$ cat config.mk
export PLATFORM = ihp-sg13g2
export DESIGN_NAME = bin_to_bcd_seq
export DESIGN_NICKNAME = d
export VERILOG_FILES = /design/src/rtl/bin_to_bcd_seq.sv
export SDC_FILE = /design/constraint.sdc
export NUM_CORES = 1
export LEC_CHECK = 0
export BUFFER_PORTS_ARGS = -buffer_cell sg13g2_buf_2
export CORE_UTILIZATION = 55
export DETAILED_ROUTE_END_ITERATION = 8
export GPL_TIMING_DRIVEN = 0
export PLACE_DENSITY = 0.82
export SYNTH_ARGS = -nofsm -noshare
export SYNTH_HDL_FRONTEND = slang
export SYNTH_SLANG_ARGS = --single-unit
$ cat constraint.sdc
create_clock -name clk -period 1.4 [get_ports clk]
set_input_delay 0.28 -clock clk [delete_from_list [all_inputs] [get_ports clk]]
set_output_delay 0.28 -clock clk [all_outputs]
set_load 0.01 [all_outputs]
$ cat src/rtl/bin_to_bcd_seq.sv
// Sequential binary-to-BCD converter (double dabble, one input bit per clock).
// Optional `BCD_BLANK_EN adds a leading-zero blanking mask output.
module bin_to_bcd_seq #(
    parameter int BIN_W  = 8,
    parameter int DIGITS = 3
) (
    input  logic                clk,
    input  logic                rst_n,
    input  logic                start,
    input  logic [BIN_W-1:0]    bin_in,
    output logic                busy,
    output logic                done,
    output logic [4*DIGITS-1:0] bcd_out,
    output logic                ovf
`ifdef BCD_BLANK_EN
    ,
    output logic [DIGITS-1:0]   blank
`endif
);

    localparam int SW = 4 * DIGITS;
    localparam int CW = $clog2(BIN_W) + 1;
    localparam logic [CW-1:0] LAST = CW'(BIN_W - 1);

    typedef enum logic [1:0] {
        IDLE,
        SHIFT,
        DONE
    } state_t;

    state_t            state;
    state_t            state_nxt;
    logic [BIN_W-1:0]  bin_sr;
    logic [SW-1:0]     scratch;
    logic [SW-1:0]     adj;
    logic              sticky;
    logic [CW-1:0]     count;

    always_ff @(posedge clk) begin
        if (!rst_n) begin
            state <= IDLE;
        end else begin
            state <= state_nxt;
        end
    end

    always_comb begin
        state_nxt = state;
        busy      = 1'b0;
        case (state)
            IDLE: begin
                if (start) begin
                    state_nxt = SHIFT;
                end
            end
            SHIFT: begin
                busy = 1'b1;
                if (count == LAST) begin
                    state_nxt = DONE;
                end
            end
            DONE: begin
                state_nxt = IDLE;
            end
            default: begin
                state_nxt = IDLE;
            end
        endcase
    end

    // Add-3 correction applied to every digit before the shift.
    always_comb begin
        adj = scratch;
        for (int unsigned i = 0; i < DIGITS; i++) begin
            if (scratch[4*i +: 4] >= 4'd5) begin
                adj[4*i +: 4] = scratch[4*i +: 4] + 4'd3;
            end
        end
    end

    always_ff @(posedge clk) begin
        if (!rst_n) begin
            bin_sr  <= '0;
            scratch <= '0;
            sticky  <= 1'b0;
            count   <= '0;
        end else begin
            case (state)
                IDLE: begin
                    if (start) begin
                        bin_sr  <= bin_in;
                        scratch <= '0;
                        sticky  <= 1'b0;
                        count   <= '0;
                    end
                end
                SHIFT: begin
                    // Bit leaving the top digit means the value no longer fits.
                    {scratch, bin_sr} <= {adj[SW-2:0], bin_sr, 1'b0};
                    sticky            <= sticky | adj[SW-1];
                    count             <= count + CW'(1);
                end
                default: begin
                end
            endcase
        end
    end

`ifdef BCD_BLANK_EN
    logic [DIGITS-1:0] blank_nxt;
    logic              upper_zero;

    // Walk from the top digit down; digit 0 is never blanked.
    always_comb begin
        blank_nxt  = '0;
        upper_zero = 1'b1;
        for (int unsigned j = 0; j < DIGITS - 1; j++) begin
            upper_zero               = upper_zero & (scratch[4*(DIGITS-1-j) +: 4] == 4'd0);
            blank_nxt[DIGITS-1-j]    = upper_zero;
        end
    end
`endif

    always_ff @(posedge clk) begin
        if (!rst_n) begin
            done    <= 1'b0;
            bcd_out <= '0;
            ovf     <= 1'b0;
`ifdef BCD_BLANK_EN
            blank   <= '0;
`endif
        end else begin
            done <= (state == DONE);
            if (state == DONE) begin
                bcd_out <= scratch;
                ovf     <= sticky;
`ifdef BCD_BLANK_EN
                blank   <= blank_nxt;
`endif
            end
        end
    end

endmodule

Yosys cells after proc, flatten, opt, wreduce, memory -nomap -nowiden
Index checks and enable logic that the tools add are counted.
- bits in registers: 41
- input bits: 11
- output and inout bits: 15
- word-level logic and storage cells: 40
- add/sub/neg operators: 4
- magnitude comparators: 3
- eq/ne operators: 5
- multiplexer cells: 15
- bitwise gates (word level): 1
- reductions and logical operators: 4
- operators by type and width (cell ; count):
    $pmux 12 s2 ; 1
    $mux 4 ; 4
    $pmux 8 s2 ; 1
    $add 4x2->4 const B ; 3
    $ge 4x3->1 const B ; 3
    $mux 12 ; 1
    $mux 8 ; 1
    $pmux 4 s2 ; 1
    $add 4x1->4 const B ; 1
    $eq 4x3->1 const B ; 1
    $mux 2 ; 2
    $ne 2x2->1 const B ; 2
    $pmux 2 s2 ; 1
    $reduce_and 2->1 ; 2
    $eq 2x1->1 const B ; 1
    $eq 2x2->1 const B ; 1
    $logic_not 2->1 ; 1
    $mux 1 ; 2
    $pmux 1 s2 ; 1
    $reduce_bool 2->1 ; 1
    $or 1x1->1 ; 1

Longest topological paths before layout
Gate-level depths: netlist (run 1).
- depth in word-level cells: 4
- mapped depth: 6

Least setup slack after synthesis (run 1)
No wires, ideal clock.
- path kind: input port to flip-flop
- from: input rst_n
- to: register scratch[11]
- library setup time: 0.127 ns
- data arrival time: 0.751 ns
- setup slack: 0.522 ns
- cell stages on the path: 6
- path through: buf_4 -> nand3b_1 -> buf_4 -> nor3_1 -> o21ai_1 -> o21ai_1
- RTL lines (what ; RTL line ; RTL):
    start, declared ; 8 ; input logic rst_n,
    end signal, assigned ; 99 ; {scratch, bin_sr} <= {adj[SW-2:0], bin_sr, 1'b0};
    end, declared ; 34 ; logic [SW-1:0] scratch;

Worst setup path in the final report (run 1)
- from: register state[1]
- to: output busy
- longest elaborated chain between the ends: 2
- ends and longest elaborated chain (what ; RTL line ; RTL):
    start, declared ; 31 ; state_t state;
    start signal, assigned ; 43 ; state <= state_nxt;
    $eq 2x1->1 ; 50 ; case (state)
    $mux 1 ; 50 ;
    end, declared ; 11 ; output logic busy,
Every way passes these cells.

==> summary.md, run 1 <==
| Metric | Value |
|---|---|
| Status | finished clean |
| Number of synthesized register bits | 41 |
| Clock latency on the worst-skew pair | 230 ps |
| Post-DR vias/cell | 5.164 |
| Post-DP HPWL | 4.249 mm |
| Total power per unit cell area | 509.7 nW/um^2 |
| Leakage power | 147.7 nW |
| Final critical-path share of the clock period | 0.9391 |
| Count of endpoints failing hold in the final timing report | 0 |
| Metal4 global-route usage | 0.0003508 |
| Initial core utilization | 0.5680 |
| Final-layout setup total negative slack | 0 ps |
| Die outline width | 116.6 um |
| MaxCap Viol Count | 0 |
| CP max FO | 8 |
| Critical path arrival | 1030 ps |
| DRC violation count after routing | 0 |
| Upper clock frequency limit | 760.6 MHz |
| Number of antenna diodes | 0 |
| Quantity of hold-fixing buffers added after cts | 0 |
| Final-report setup violation count | 0 |
| Number of placed instances, taps included | 276 |
| Overall via count from detail_route | 1508 |
| Max-fanout violation count | 0 |
| GRT Residual Overflow | 0 |
| Number of cells produced by synthesis | 204 |
| Summed area of non-filler cells in the final layout | 4407 um^2 |
| Min Clock Period, post-route | 1315 ps |
| Worst setup SP type | register |
| Tapcell Cnt | 0 |
| Metal3 routing resource usage after global routing | 0.08964 |
| Global route hottest layer | Metal2 |
| Sort of element at the end of the critical path | output port |
| Top post-synthesis cells by count | sg13g2_dfrbpq_1 (41), sg13g2_o21ai_1 (30), sg13g2_a21oi_1 (21), sg13g2_nand2_1 (21), sg13g2_nor2_1 (17) |
| Vias in the first global route | 1624 |
| Fraction of final layout cells sized beyond drive strength 1 | 0.1747 |
| Die Y-Extent | 116.6 um |
| Worst clock skew | 4.120 ps |
| # nets final | 298 |
| Sequential area share after synthesis | 0.5491 |
| Clock-pin transition on the worst setup and hold timing paths | 40 ps |
| Netlist area before placement | 3658 um^2 |
| Data required, critical path | 1120 ps |
| Post-CTS setup buffer count | 0 |
| Unique masters post-synth | 24 |
| H-tree Lvls | 3 |
| Number of placement rows | 21 |
| CP max stage delay | 190 ps |
| Final slew viol count | 0 |
| Total Die Area | 13580 um^2 |
| Slowest cell on the critical path | sg13g2_dfrbpq_1 |
| Total clock buffers created by CTS | 9 |
| Number of port buffers | 24 |
| Number of placed I/O pins | 26 |
| Path class of the lowest-slack min-delay path | input port to register |
| Top flip-flop cell by instance count after synthesis | sg13g2_dfrbpq_1 |
| Clock tree from TritonCTS | built |
| Placeable Area | 6439 um^2 |
| Most common cell in the synthesized netlist | sg13g2_dfrbpq_1 |
| Placed cell areas | 4224 um^2 |
| Final Hold Slack | 220.1 ps |
| Slew at the pin with the worst max-slew slack | 305.7 ps |
| Global-route Metal2 utilization | 0.1659 |
| Overall routed net length | 5.635 mm |
| Gpl congestion | 0.4686 |
| Maximum buffer depth of the clock tree | 2 |
| Number of antenna violations at the first check in global routing | 0 |
| Critical Setup Path Class | register to output port |
| Clock tree root driver cell | sg13g2_buf_4 |
| Relative max-transition margin | 0.8781 |
| Unrepaired setup endpoints after global routing | false |
| All-layer global routing usage | 0.06136 |
| Cell-by-cell listing of the critical path | buf_8 -> buf_4 -> nand2b_1 -> buf_4 -> buf_4 -> inv_2 -> buf_2 |
| Violation count after the first detailed-route iteration | 72 |
| Largest net degree at the start of global routing | 9 |
| First-pass detailed-route iteration total | 4 |
| Number of sinks on the clock net | 41 |
| Number of cells in the finished layout apart from fillers | 292 |
| Ranking of synthesized cells by area | sg13g2_dfrbpq_1 (55%), sg13g2_mux2_1 (7.4%), sg13g2_o21ai_1 (7.4%) |
| Layout overhead on the synthesized area | 20.49% |
| Power, Total | 2.246 mW |
| Area fraction of the dominant cell type after synthesis | 0.5491 |
| Average cell area after synthesis | 17.93 um^2 |
| Drt wl/cell | 19.30 um |
| First-pass GRT wire length | 9.424 mm |
| Yosys synthesis warning count | 1 |
| Library cell with the largest summed area after synthesis | sg13g2_dfrbpq_1 |
| Antenna viol nets, final | 0 |
| Most used cell, CP | sg13g2_buf_4 |
| Worst IR Drop VDD | 0.006620 V |
-- cell type report --
cell class | instances | area, um^2
Tie cell | 41 | 297.6
Sequential cell | 41 | 2009
Timing Repair Buffer | 32 | 290.3
Multi-Input combinational cell | 147 | 1461
Buffer | 9 | 143.3
Fill cell | 335 | 2032
Clock buffer | 9 | 130.6
Clock inverter | 7 | 38.10
Inverter | 6 | 38.10
-- critical path: cells and delay by family, from the launching register on --
kind	cells	cell delay, ps
buf+inv	6	530
simple gates	1	80
flops	1	190
-- state kept, by name, indices dropped and copies added, names as in the netlist --
name / flops
sticky: 1
scratch: 12
bin_sr: 8
done: 1
ovf: 1
bcd_out: 12
state: 2
count: 4
-- path summary, 6_finish.rpt --
kind             start  slack, ps  cells past startpoint         end
max           state[1]         90                      7        busy
min          bin_in[5]        220                      3   bin_sr[5]
max reg2reg   state[1]        230                      7  bcd_out[4]
min reg2reg     sticky        300                      2      sticky
-- timing repair --
| action | CTS | global route |
|---|---|---|
| gates resized for setup | 2 | 2 |
| setup endpoints to repair | 1 | 1 |
| hold endpoints to repair | 0 | 0 |
| pin swaps | 0 | 0 |
-- stage by stage --
stage            util  setup WS (ps)
6_report       0.6844          85.23
5_1_grt        0.6844          12.60
4_1_cts        0.6827          28.41
3_5_place_dp   0.6560          137.4
3_3_place_gp   0.6469          383.9
2_1_floorplan       -          522.4
-- where the power goes --
part           internal [mW]  switching [mW]  total (mW)
sequential              1.61          0.0119        1.62
clock                  0.251           0.272       0.523
combinational         0.0396          0.0639       0.104
total                   1.90           0.348        2.25
-- layer usage --
metal | share of wire | routed length, um
Metal4 | 0.015 | 84
Metal3 | 0.42 | 2344
Metal5 | 0 | 0
Metal2 | 0.57 | 3206
-- cell families (layout without fill, tap and decap cells) --
kind of cell | count (synthesis) | in the layout | share of synthesized area
compound gates | 57 | 57 | 0.1453
flops | 41 | 41 | 0.5491
buf+inv | 15 | 63 | 0.04961
mux | 15 | 15 | 0.07441
simple gates | 72 | 72 | 0.1677
other cells | 1 | 41 | 0.001984
xor+xnor | 3 | 3 | 0.01191
-- cells in the final DEF, fill, tap and decap left out --
cell type,instances
sg13g2_a22oi_1,5
sg13g2_nand3b_1,1
sg13g2_nand2_1,21
sg13g2_nor3_2,3
sg13g2_o21ai_1,30
sg13g2_or2_1,4
sg13g2_buf_2,24
sg13g2_nand2b_1,2
sg13g2_nand3_1,3
sg13g2_tiehi,41
sg13g2_nor2b_1,2
sg13g2_nor2_1,17
sg13g2_inv_1,10
sg13g2_nor3_1,3
sg13g2_a21oi_1,21
sg13g2_xor2_1,3
sg13g2_buf_1,8
sg13g2_and2_1,14
sg13g2_buf_8,3
sg13g2_dfrbpq_1,41
sg13g2_mux2_1,15
sg13g2_a21oi_2,1
sg13g2_buf_4,15
sg13g2_nand2_2,2
sg13g2_inv_2,3
Note: power is estimated with default switching activity, not from simulation.
==> run 2: changes to the inputs <==
--- a/config.mk
+++ b/config.mk
@@ -6,10 +6,12 @@
 export NUM_CORES = 1
 export LEC_CHECK = 0
 export BUFFER_PORTS_ARGS = -buffer_cell sg13g2_buf_2
-export CORE_UTILIZATION = 55
+export CORE_ASPECT_RATIO = 1.75
+export CORE_MARGIN = 20
+export CORE_UTILIZATION = 29
 export DETAILED_ROUTE_END_ITERATION = 8
 export GPL_TIMING_DRIVEN = 0
-export PLACE_DENSITY = 0.82
+export PLACE_DENSITY = 0.5
 export SYNTH_ARGS = -nofsm -noshare
 export SYNTH_HDL_FRONTEND = slang
 export SYNTH_SLANG_ARGS = --single-unit
==> summary.md, run 2 (synthesis results as in run 1) <==
| Metric | Value |
|---|---|
| Status | finished clean (unchanged) |
| Number of filler instances in the final layout | 810 (was 335) |
| Critical Setup Path Class | register to output port (unchanged) |
| Critical path arrival | 1020 ps (was 1030 ps) |
| Violation count after the first detailed-route iteration | 47 (was 72) |
| Clock latency on the worst-skew pair | 170 ps (was 230 ps) |
| Min Clock Period, post-route | 1298 ps (was 1315 ps) |
| Total power per unit cell area | 569.1 nW/um^2 (was 509.7 nW/um^2) |
| Largest registers | bcd_out: 12 flops, scratch: 12 flops, bin_sr: 8 flops (unchanged) |
| # nets final | 298 (unchanged) |
| Vias in the first global route | 1515 (was 1624) |
| Summed area of non-filler cells in the final layout | 4483 um^2 (was 4407 um^2) |
| Clock-pin transition on the worst setup and hold timing paths | 30 ps (was 40 ps) |
| Overall routed net length | 6.451 mm (was 5.635 mm) |
| Final critical-path share of the clock period | 0.9273 (was 0.9391) |
| Layout overhead on the synthesized area | 22.57% (was 20.49%) |
| CP max stage delay | 190 ps (about the same) |
| Highest-count cells in the layout ignoring fill and taps | sg13g2_dfrbpq_1 (41), sg13g2_tiehi (41), sg13g2_o21ai_1 (30) (unchanged) |
| Final-report setup violation count | 0 (unchanged) |
| Fraction of final layout cells sized beyond drive strength 1 | 0.1747 (unchanged) |
| Minimum setup slack in the final design | 101.8 ps (was 85.23 ps) |
| Initial core utilization | 0.3014 (was 0.5680) |
| Worst setup slack before clock tree synthesis | 104.6 ps (was 137.4 ps) |
| Post-CTS setup buffer count | 0 (unchanged) |
| Final-layout setup total negative slack | 0 ps (unchanged) |
| Number of port buffers | 24 (unchanged) |
| Number of placement rows | 38 (was 21) |
| Total Die Area | 23550 um^2 (was 13580 um^2) |
| Cell-by-cell listing of the critical path | buf_8 -> buf_2 -> nand2b_1 -> buf_4 -> buf_4 -> inv_2 -> buf_2 (was buf_8 -> buf_4 -> nand2b_1 -> buf_4 -> buf_4 -> inv_2 -> buf_2) |
| Largest net degree at the start of global routing | 9 (unchanged) |
| Sort of element at the end of the critical path | output port (unchanged) |
| Post-DP HPWL | 4.822 mm (was 4.249 mm) |
| Quantity of hold-fixing buffers added after cts | 0 (unchanged) |
| DRC violation count after routing | 0 (unchanged) |
| Overall via count from detail_route | 1527 (was 1508) |
| Gpl congestion | 0.4934 (was 0.4686) |
| Relative max-transition margin | 0.8654 (was 0.8781) |
| Die Y-Extent | 188.6 um (was 116.6 um) |
| CP max FO | 8 (unchanged) |
| Clock tree root driver cell | sg13g2_buf_8 (was sg13g2_buf_4) |
| Path class of the lowest-slack min-delay path | input port to register (unchanged) |
| Clock tree from TritonCTS | built (unchanged) |
| Count of endpoints failing hold in the final timing report | 0 (unchanged) |
| Drt wl/cell | 22.09 um (was 19.30 um) |
| Critical path buffer and inverter count | 6 (unchanged) |
| Data required, critical path | 1120 ps (about the same) |
| MaxCap Viol Count | 0 (unchanged) |
| Crit-path leading delay family | buffers and inverters (unchanged) |
| Number of antenna violations at the first check in global routing | 0 (unchanged) |
| Antenna viol nets, final | 0 (unchanged) |
| Register-to-register path setup slack | 200 ps (was 230 ps) |
| Count of instances resized after the clock tree is built | 2 (unchanged) |
| Placed cell areas | 4224 um^2 (unchanged) |
| Slowest cell on the critical path | sg13g2_dfrbpq_1 (unchanged) |
| Final slew viol count | 0 (unchanged) |
| Slew at the pin with the worst max-slew slack | 337.4 ps (was 305.7 ps) |
| First-pass detailed-route iteration total | 4 (unchanged) |
| Upper clock frequency limit | 770.3 MHz (was 760.6 MHz) |
| Max-fanout violation count | 0 (unchanged) |
| Number of cells in the finished layout apart from fillers | 292 (unchanged) |
| Number of placed instances, taps included | 276 (unchanged) |
| Placeable Area | 12130 um^2 (was 6439 um^2) |
| GRT Residual Overflow | 0 (unchanged) |
| All-layer global routing usage | 0.04016 (was 0.06136) |
| Worst clock skew | 3.220 ps (was 4.120 ps) |
| Maximum buffer depth of the clock tree | 2 (unchanged) |
| Post-DR vias/cell | 5.229 (was 5.164) |
| Leakage power | 492.5 nW (was 147.7 nW) |
| Worst setup SP type | register (unchanged) |
| Number of antenna diodes | 0 (unchanged) |
| Number of placed I/O pins | 26 (unchanged) |
| Tapcell Cnt | 0 (unchanged) |
| Total clock buffers created by CTS | 9 (unchanged) |
| First-pass GRT wire length | 9.993 mm (was 9.424 mm) |
| Unrepaired setup endpoints after global routing | false (unchanged) |
| Number of sinks on the clock net | 41 (unchanged) |
| Die outline width | 124.9 um (was 116.6 um) |
| H-tree Lvls | 3 (unchanged) |
| Worst IR Drop VDD | 0.002864 V (was 0.006620 V) |
## run 2: cell count changes in the layout (fill, tap and decap cells not counted)
cell / before / now
sg13g2_buf_8: 3 / 12
sg13g2_buf_2: 24 / 25
sg13g2_buf_4: 15 / 5
## run 2: worst min-delay path: cells and delay by family
family | cells | cell delay [ps]
AOI/OAI and AO/OA | 1 | 50
buffers and inverters | 1 | 60
and+or+nand+nor | 1 | 30
## run 2: layout make-up
class | count | area (um^2) | area share
clock inverters | 7 | 38.10 | 0.008499
plain buffers | 9 | 143.3 | 0.03197
tie cells | 41 | 297.6 | 0.06637
inverters | 6 | 38.10 | 0.008499
repair buffers | 32 | 284.9 | 0.06354
multi-input cells | 147 | 1461 | 0.3258
flip-flops and latches | 41 | 2009 | 0.4480
clock buffers | 9 | 212.3 | 0.04735
## run 2: final timing paths
path	startpoint	to	depth (start not counted)
worst max-delay path	state[1]	busy	7
worst min-delay path	bin_in[6]	bin_sr[6]	3
worst max register to register	state[1]	bcd_out[3]	7
worst min register to register	sticky	sticky	2
## run 2: report_power, final
group | switching (mW) | total (mW) | internal (mW)
Sequential | 0.0121 | 1.63 | 1.61
Clock | 0.332 | 0.820 | 0.487
Combinational | 0.0661 | 0.106 | 0.0397
Total | 0.411 | 2.55 | 2.14
## run 2: routing by layer
layer / GRT usage / up-vias / routed length, um
Metal1: - / 859 / -
Metal2: 0.1094 / 657 / 3819
Metal3: 0.05759 / 8 / 2603
Metal4: 0 / 3 / 17
Metal5: 0 / - / 11
## run 2: per-stage QoR
stage / hold slack (ps) / total power, mW / utilization
after detailed placement: 292.6 / 1.744 / 0.3481
after global placement: 286.0 / 1.739 / 0.3433
after floorplan: 265.0 / 1.708 / -
after global routing: 268.8 / 2.640 / 0.3695
after CTS: 259.6 / 2.576 / 0.3690
final: 270.8 / 2.551 / 0.3695
==> run 3: changes to the inputs <==
--- a/config.mk
+++ b/config.mk
@@ -6,12 +6,13 @@
 export NUM_CORES = 1
 export LEC_CHECK = 0
 export BUFFER_PORTS_ARGS = -buffer_cell sg13g2_buf_2
+export CAP_MARGIN = 30
 export CORE_ASPECT_RATIO = 1.75
 export CORE_MARGIN = 20
-export CORE_UTILIZATION = 29
+export CORE_UTILIZATION = 40
 export DETAILED_ROUTE_END_ITERATION = 8
 export GPL_TIMING_DRIVEN = 0
-export PLACE_DENSITY = 0.5
+export PLACE_DENSITY = 0.64
 export SYNTH_ARGS = -nofsm -noshare
 export SYNTH_HDL_FRONTEND = slang
 export SYNTH_SLANG_ARGS = --single-unit
==> summary.md, run 3 (synthesis results as in run 1) <==
| Metric | Value |
|---|---|
| # nets final | 298 (unchanged) |
| H-tree Lvls | 3 (unchanged) |
| Slew at the pin with the worst max-slew slack | 323.0 ps (was 337.4 ps) |
| Crit path from | state[1] (unchanged) |
| Highest-count cells in the layout ignoring fill and taps | sg13g2_dfrbpq_1 (41), sg13g2_tiehi (41), sg13g2_o21ai_1 (30) (unchanged) |
| All-layer global routing usage | 0.04823 (was 0.04016) |
| Total Die Area | 18700 um^2 (was 23550 um^2) |
| Layout overhead on the synthesized area | 20.83% (was 22.57%) |
| Number of placed I/O pins | 26 (unchanged) |
| Total power per unit cell area | 511.0 nW/um^2 (was 569.1 nW/um^2) |
| Clock latency on the worst-skew pair | 230 ps (was 170 ps) |
| Post-CTS setup buffer count | 0 (unchanged) |
| Quantity of hold-fixing buffers added after cts | 0 (unchanged) |
| Number of antenna violations at the first check in global routing | 0 (unchanged) |
| Number of placed instances, taps included | 276 (unchanged) |
| Worst IR Drop VDD | 0.005467 V (was 0.002864 V) |
| Relative max-transition margin | 0.8712 (was 0.8654) |
| Number of filler instances in the final layout | 526 (was 810) |
| Max-fanout violation count | 0 (unchanged) |
| Post-DP HPWL | 4.631 mm (was 4.822 mm) |
| Overall routed net length | 5.989 mm (was 6.451 mm) |
| MaxCap Viol Count | 0 (unchanged) |
| Capturing instance or port of the critical path | busy (unchanged) |
| Gpl congestion | 0.4926 (was 0.4934) |
| Vias in the first global route | 1556 (was 1515) |
| Clock-pin transition on the worst setup and hold timing paths | 50 ps (was 30 ps) |
| Critical path buffer and inverter count | 6 (unchanged) |
| Die outline width | 112.3 um (was 124.9 um) |
| DRC violation count after routing | 0 (unchanged) |
| RR Endpoint | bcd_out[3] (unchanged) |
| Sort of element at the end of the critical path | output port (unchanged) |
| Number of placement rows | 32 (was 38) |
| Fraction of final layout cells sized beyond drive strength 1 | 0.1747 (unchanged) |
| Clock tree root driver cell | sg13g2_buf_4 (was sg13g2_buf_8) |
| Critical Setup Path Class | register to output port (unchanged) |
| Clock tree from TritonCTS | built (unchanged) |
| Data required, critical path | 1120 ps (about the same) |
| CP max FO | 8 (unchanged) |
| Violation count after the first detailed-route iteration | 58 (was 47) |
| Worst clock skew | 2.614 ps (was 3.220 ps) |
| Largest registers | bcd_out: 12 flops, scratch: 12 flops, bin_sr: 8 flops (unchanged) |
| Worst setup SP type | register (unchanged) |
| Critical path arrival | 1000 ps (was 1020 ps) |
| Number of sinks on the clock net | 41 (unchanged) |
| Number of cells in the finished layout apart from fillers | 292 (unchanged) |
| First-pass GRT wire length | 9.633 mm (was 9.993 mm) |
| Path class of the lowest-slack min-delay path | input port to register (unchanged) |
| Number of antenna diodes | 0 (unchanged) |
| Count of cells along the worst register-to-register path | 7 (unchanged) |
| GRT Residual Overflow | 0 (unchanged) |
| Final slew viol count | 0 (unchanged) |
| Antenna viol nets, final | 0 (unchanged) |
| Final-report setup violation count | 0 (unchanged) |
| Largest net degree at the start of global routing | 9 (unchanged) |
| Post-DR vias/cell | 5.356 (was 5.229) |
| Placeable Area | 8709 um^2 (was 12130 um^2) |
| Min Clock Period, post-route | 1278 ps (was 1298 ps) |
| Leakage power | 285.4 nW (was 492.5 nW) |
| Tapcell Cnt | 0 (unchanged) |
| Power, Total | 2.259 mW (was 2.551 mW) |
| Cell-by-cell listing of the critical path | buf_8 -> buf_4 -> nand2b_1 -> buf_4 -> buf_8 -> inv_4 -> buf_2 (was buf_8 -> buf_2 -> nand2b_1 -> buf_4 -> buf_4 -> inv_2 -> buf_2) |
| Unrepaired setup endpoints after global routing | false (unchanged) |
| Final critical-path share of the clock period | 0.9128 (was 0.9273) |
| Overall via count from detail_route | 1564 (was 1527) |
| Count of endpoints failing hold in the final timing report | 0 (unchanged) |
| Final-layout setup total negative slack | 0 ps (unchanged) |
| Logic depth of the worst path, buffers included | 7 (unchanged) |
| First-pass detailed-route iteration total | 4 (unchanged) |
| Register-to-register path setup slack | 220 ps (was 200 ps) |
| Slowest cell on the critical path | sg13g2_dfrbpq_1 (unchanged) |
| Upper clock frequency limit | 782.5 MHz (was 770.3 MHz) |
| Initial core utilization | 0.4200 (was 0.3014) |
| Maximum buffer depth of the clock tree | 2 (unchanged) |
| Die Y-Extent | 166.5 um (was 188.6 um) |
| Drt wl/cell | 20.51 um (was 22.09 um) |
| Number of port buffers | 24 (unchanged) |
| Crit-path leading delay family | buffers and inverters (unchanged) |
| Total clock buffers created by CTS | 9 (unchanged) |
| Status | finished clean (unchanged) |
| Startpoint of the worst register-to-register path | state[1] (unchanged) |
| CP max stage delay | 190 ps (about the same) |
[run 3: power breakdown]
group | switching [mW] | internal (mW)
Sequential | 0.0117 | 1.61
Combinational | 0.0655 | 0.0417
Clock | 0.281 | 0.251
[run 3: layout make-up]
class	instances	area, um^2	share of cell area
plain buffers	9	143.3	0.03243
multi-input cells	147	1461	0.3305
repair buffers	32	299.4	0.06773
inverters	6	41.73	0.009442
flip-flops and latches	41	2009	0.4544
clock buffers	9	130.6	0.02956
clock inverters	7	38.10	0.008621
tie cells	41	297.6	0.06732
[run 3: per-stage QoR]
| stage | cell area, um^2 | hold slack (ps) | setup WS (ps) | utilization |
|---|---|---|---|---|
| floorplan | 3948 | 265.0 | 522.4 | - |
| global placement | 4166 | 286.6 | 375.9 | 0.4783 |
| detailed placement | 4224 | 292.6 | 103.8 | 0.4850 |
| CTS | 4402 | 202.1 | 18.82 | 0.5054 |
| global route | 4420 | 192.6 | 30.87 | 0.5075 |
| finish | 4420 | 210.6 | 122.1 | 0.5075 |
[run 3: per-layer routing]
layer	track usage	part of all wire	routed length [um]	up-vias
Metal5	0	0.0018	11	-
Metal4	0	0.012	70	2
Metal3	0.06538	0.38	2284	15
Metal2	0.1357	0.60	3623	685
Metal1	-	-	-	862
[run 3: worst min path at each step]
stage	from	end	slack [ps]	cells past startpoint
2_1_floorplan	count[3]	state[1]	260	1
3_3_place_gp	count[3]	state[1]	290	1
3_5_place_dp	sticky	sticky	290	2
4_1_cts	bin_in[2]	bin_sr[2]	200	3
5_1_grt	bin_in[6]	bin_sr[6]	190	3
6_report	bin_in[1]	bin_sr[1]	210	3
[run 3: worst reg2reg max path, delay by kind of cell (launching register included)]
kind	cells	stage delay [ps]
buffers and inverters	4	480
flip-flops	1	190
multiplexers	1	180
AND/OR/NAND/NOR	2	210
[run 3: what timing repair did]
action                                  4_1_cts  5_1_grt
endpoints found under the setup margin        1        1
cloned                                        0        0
gates resized for setup                       3        3
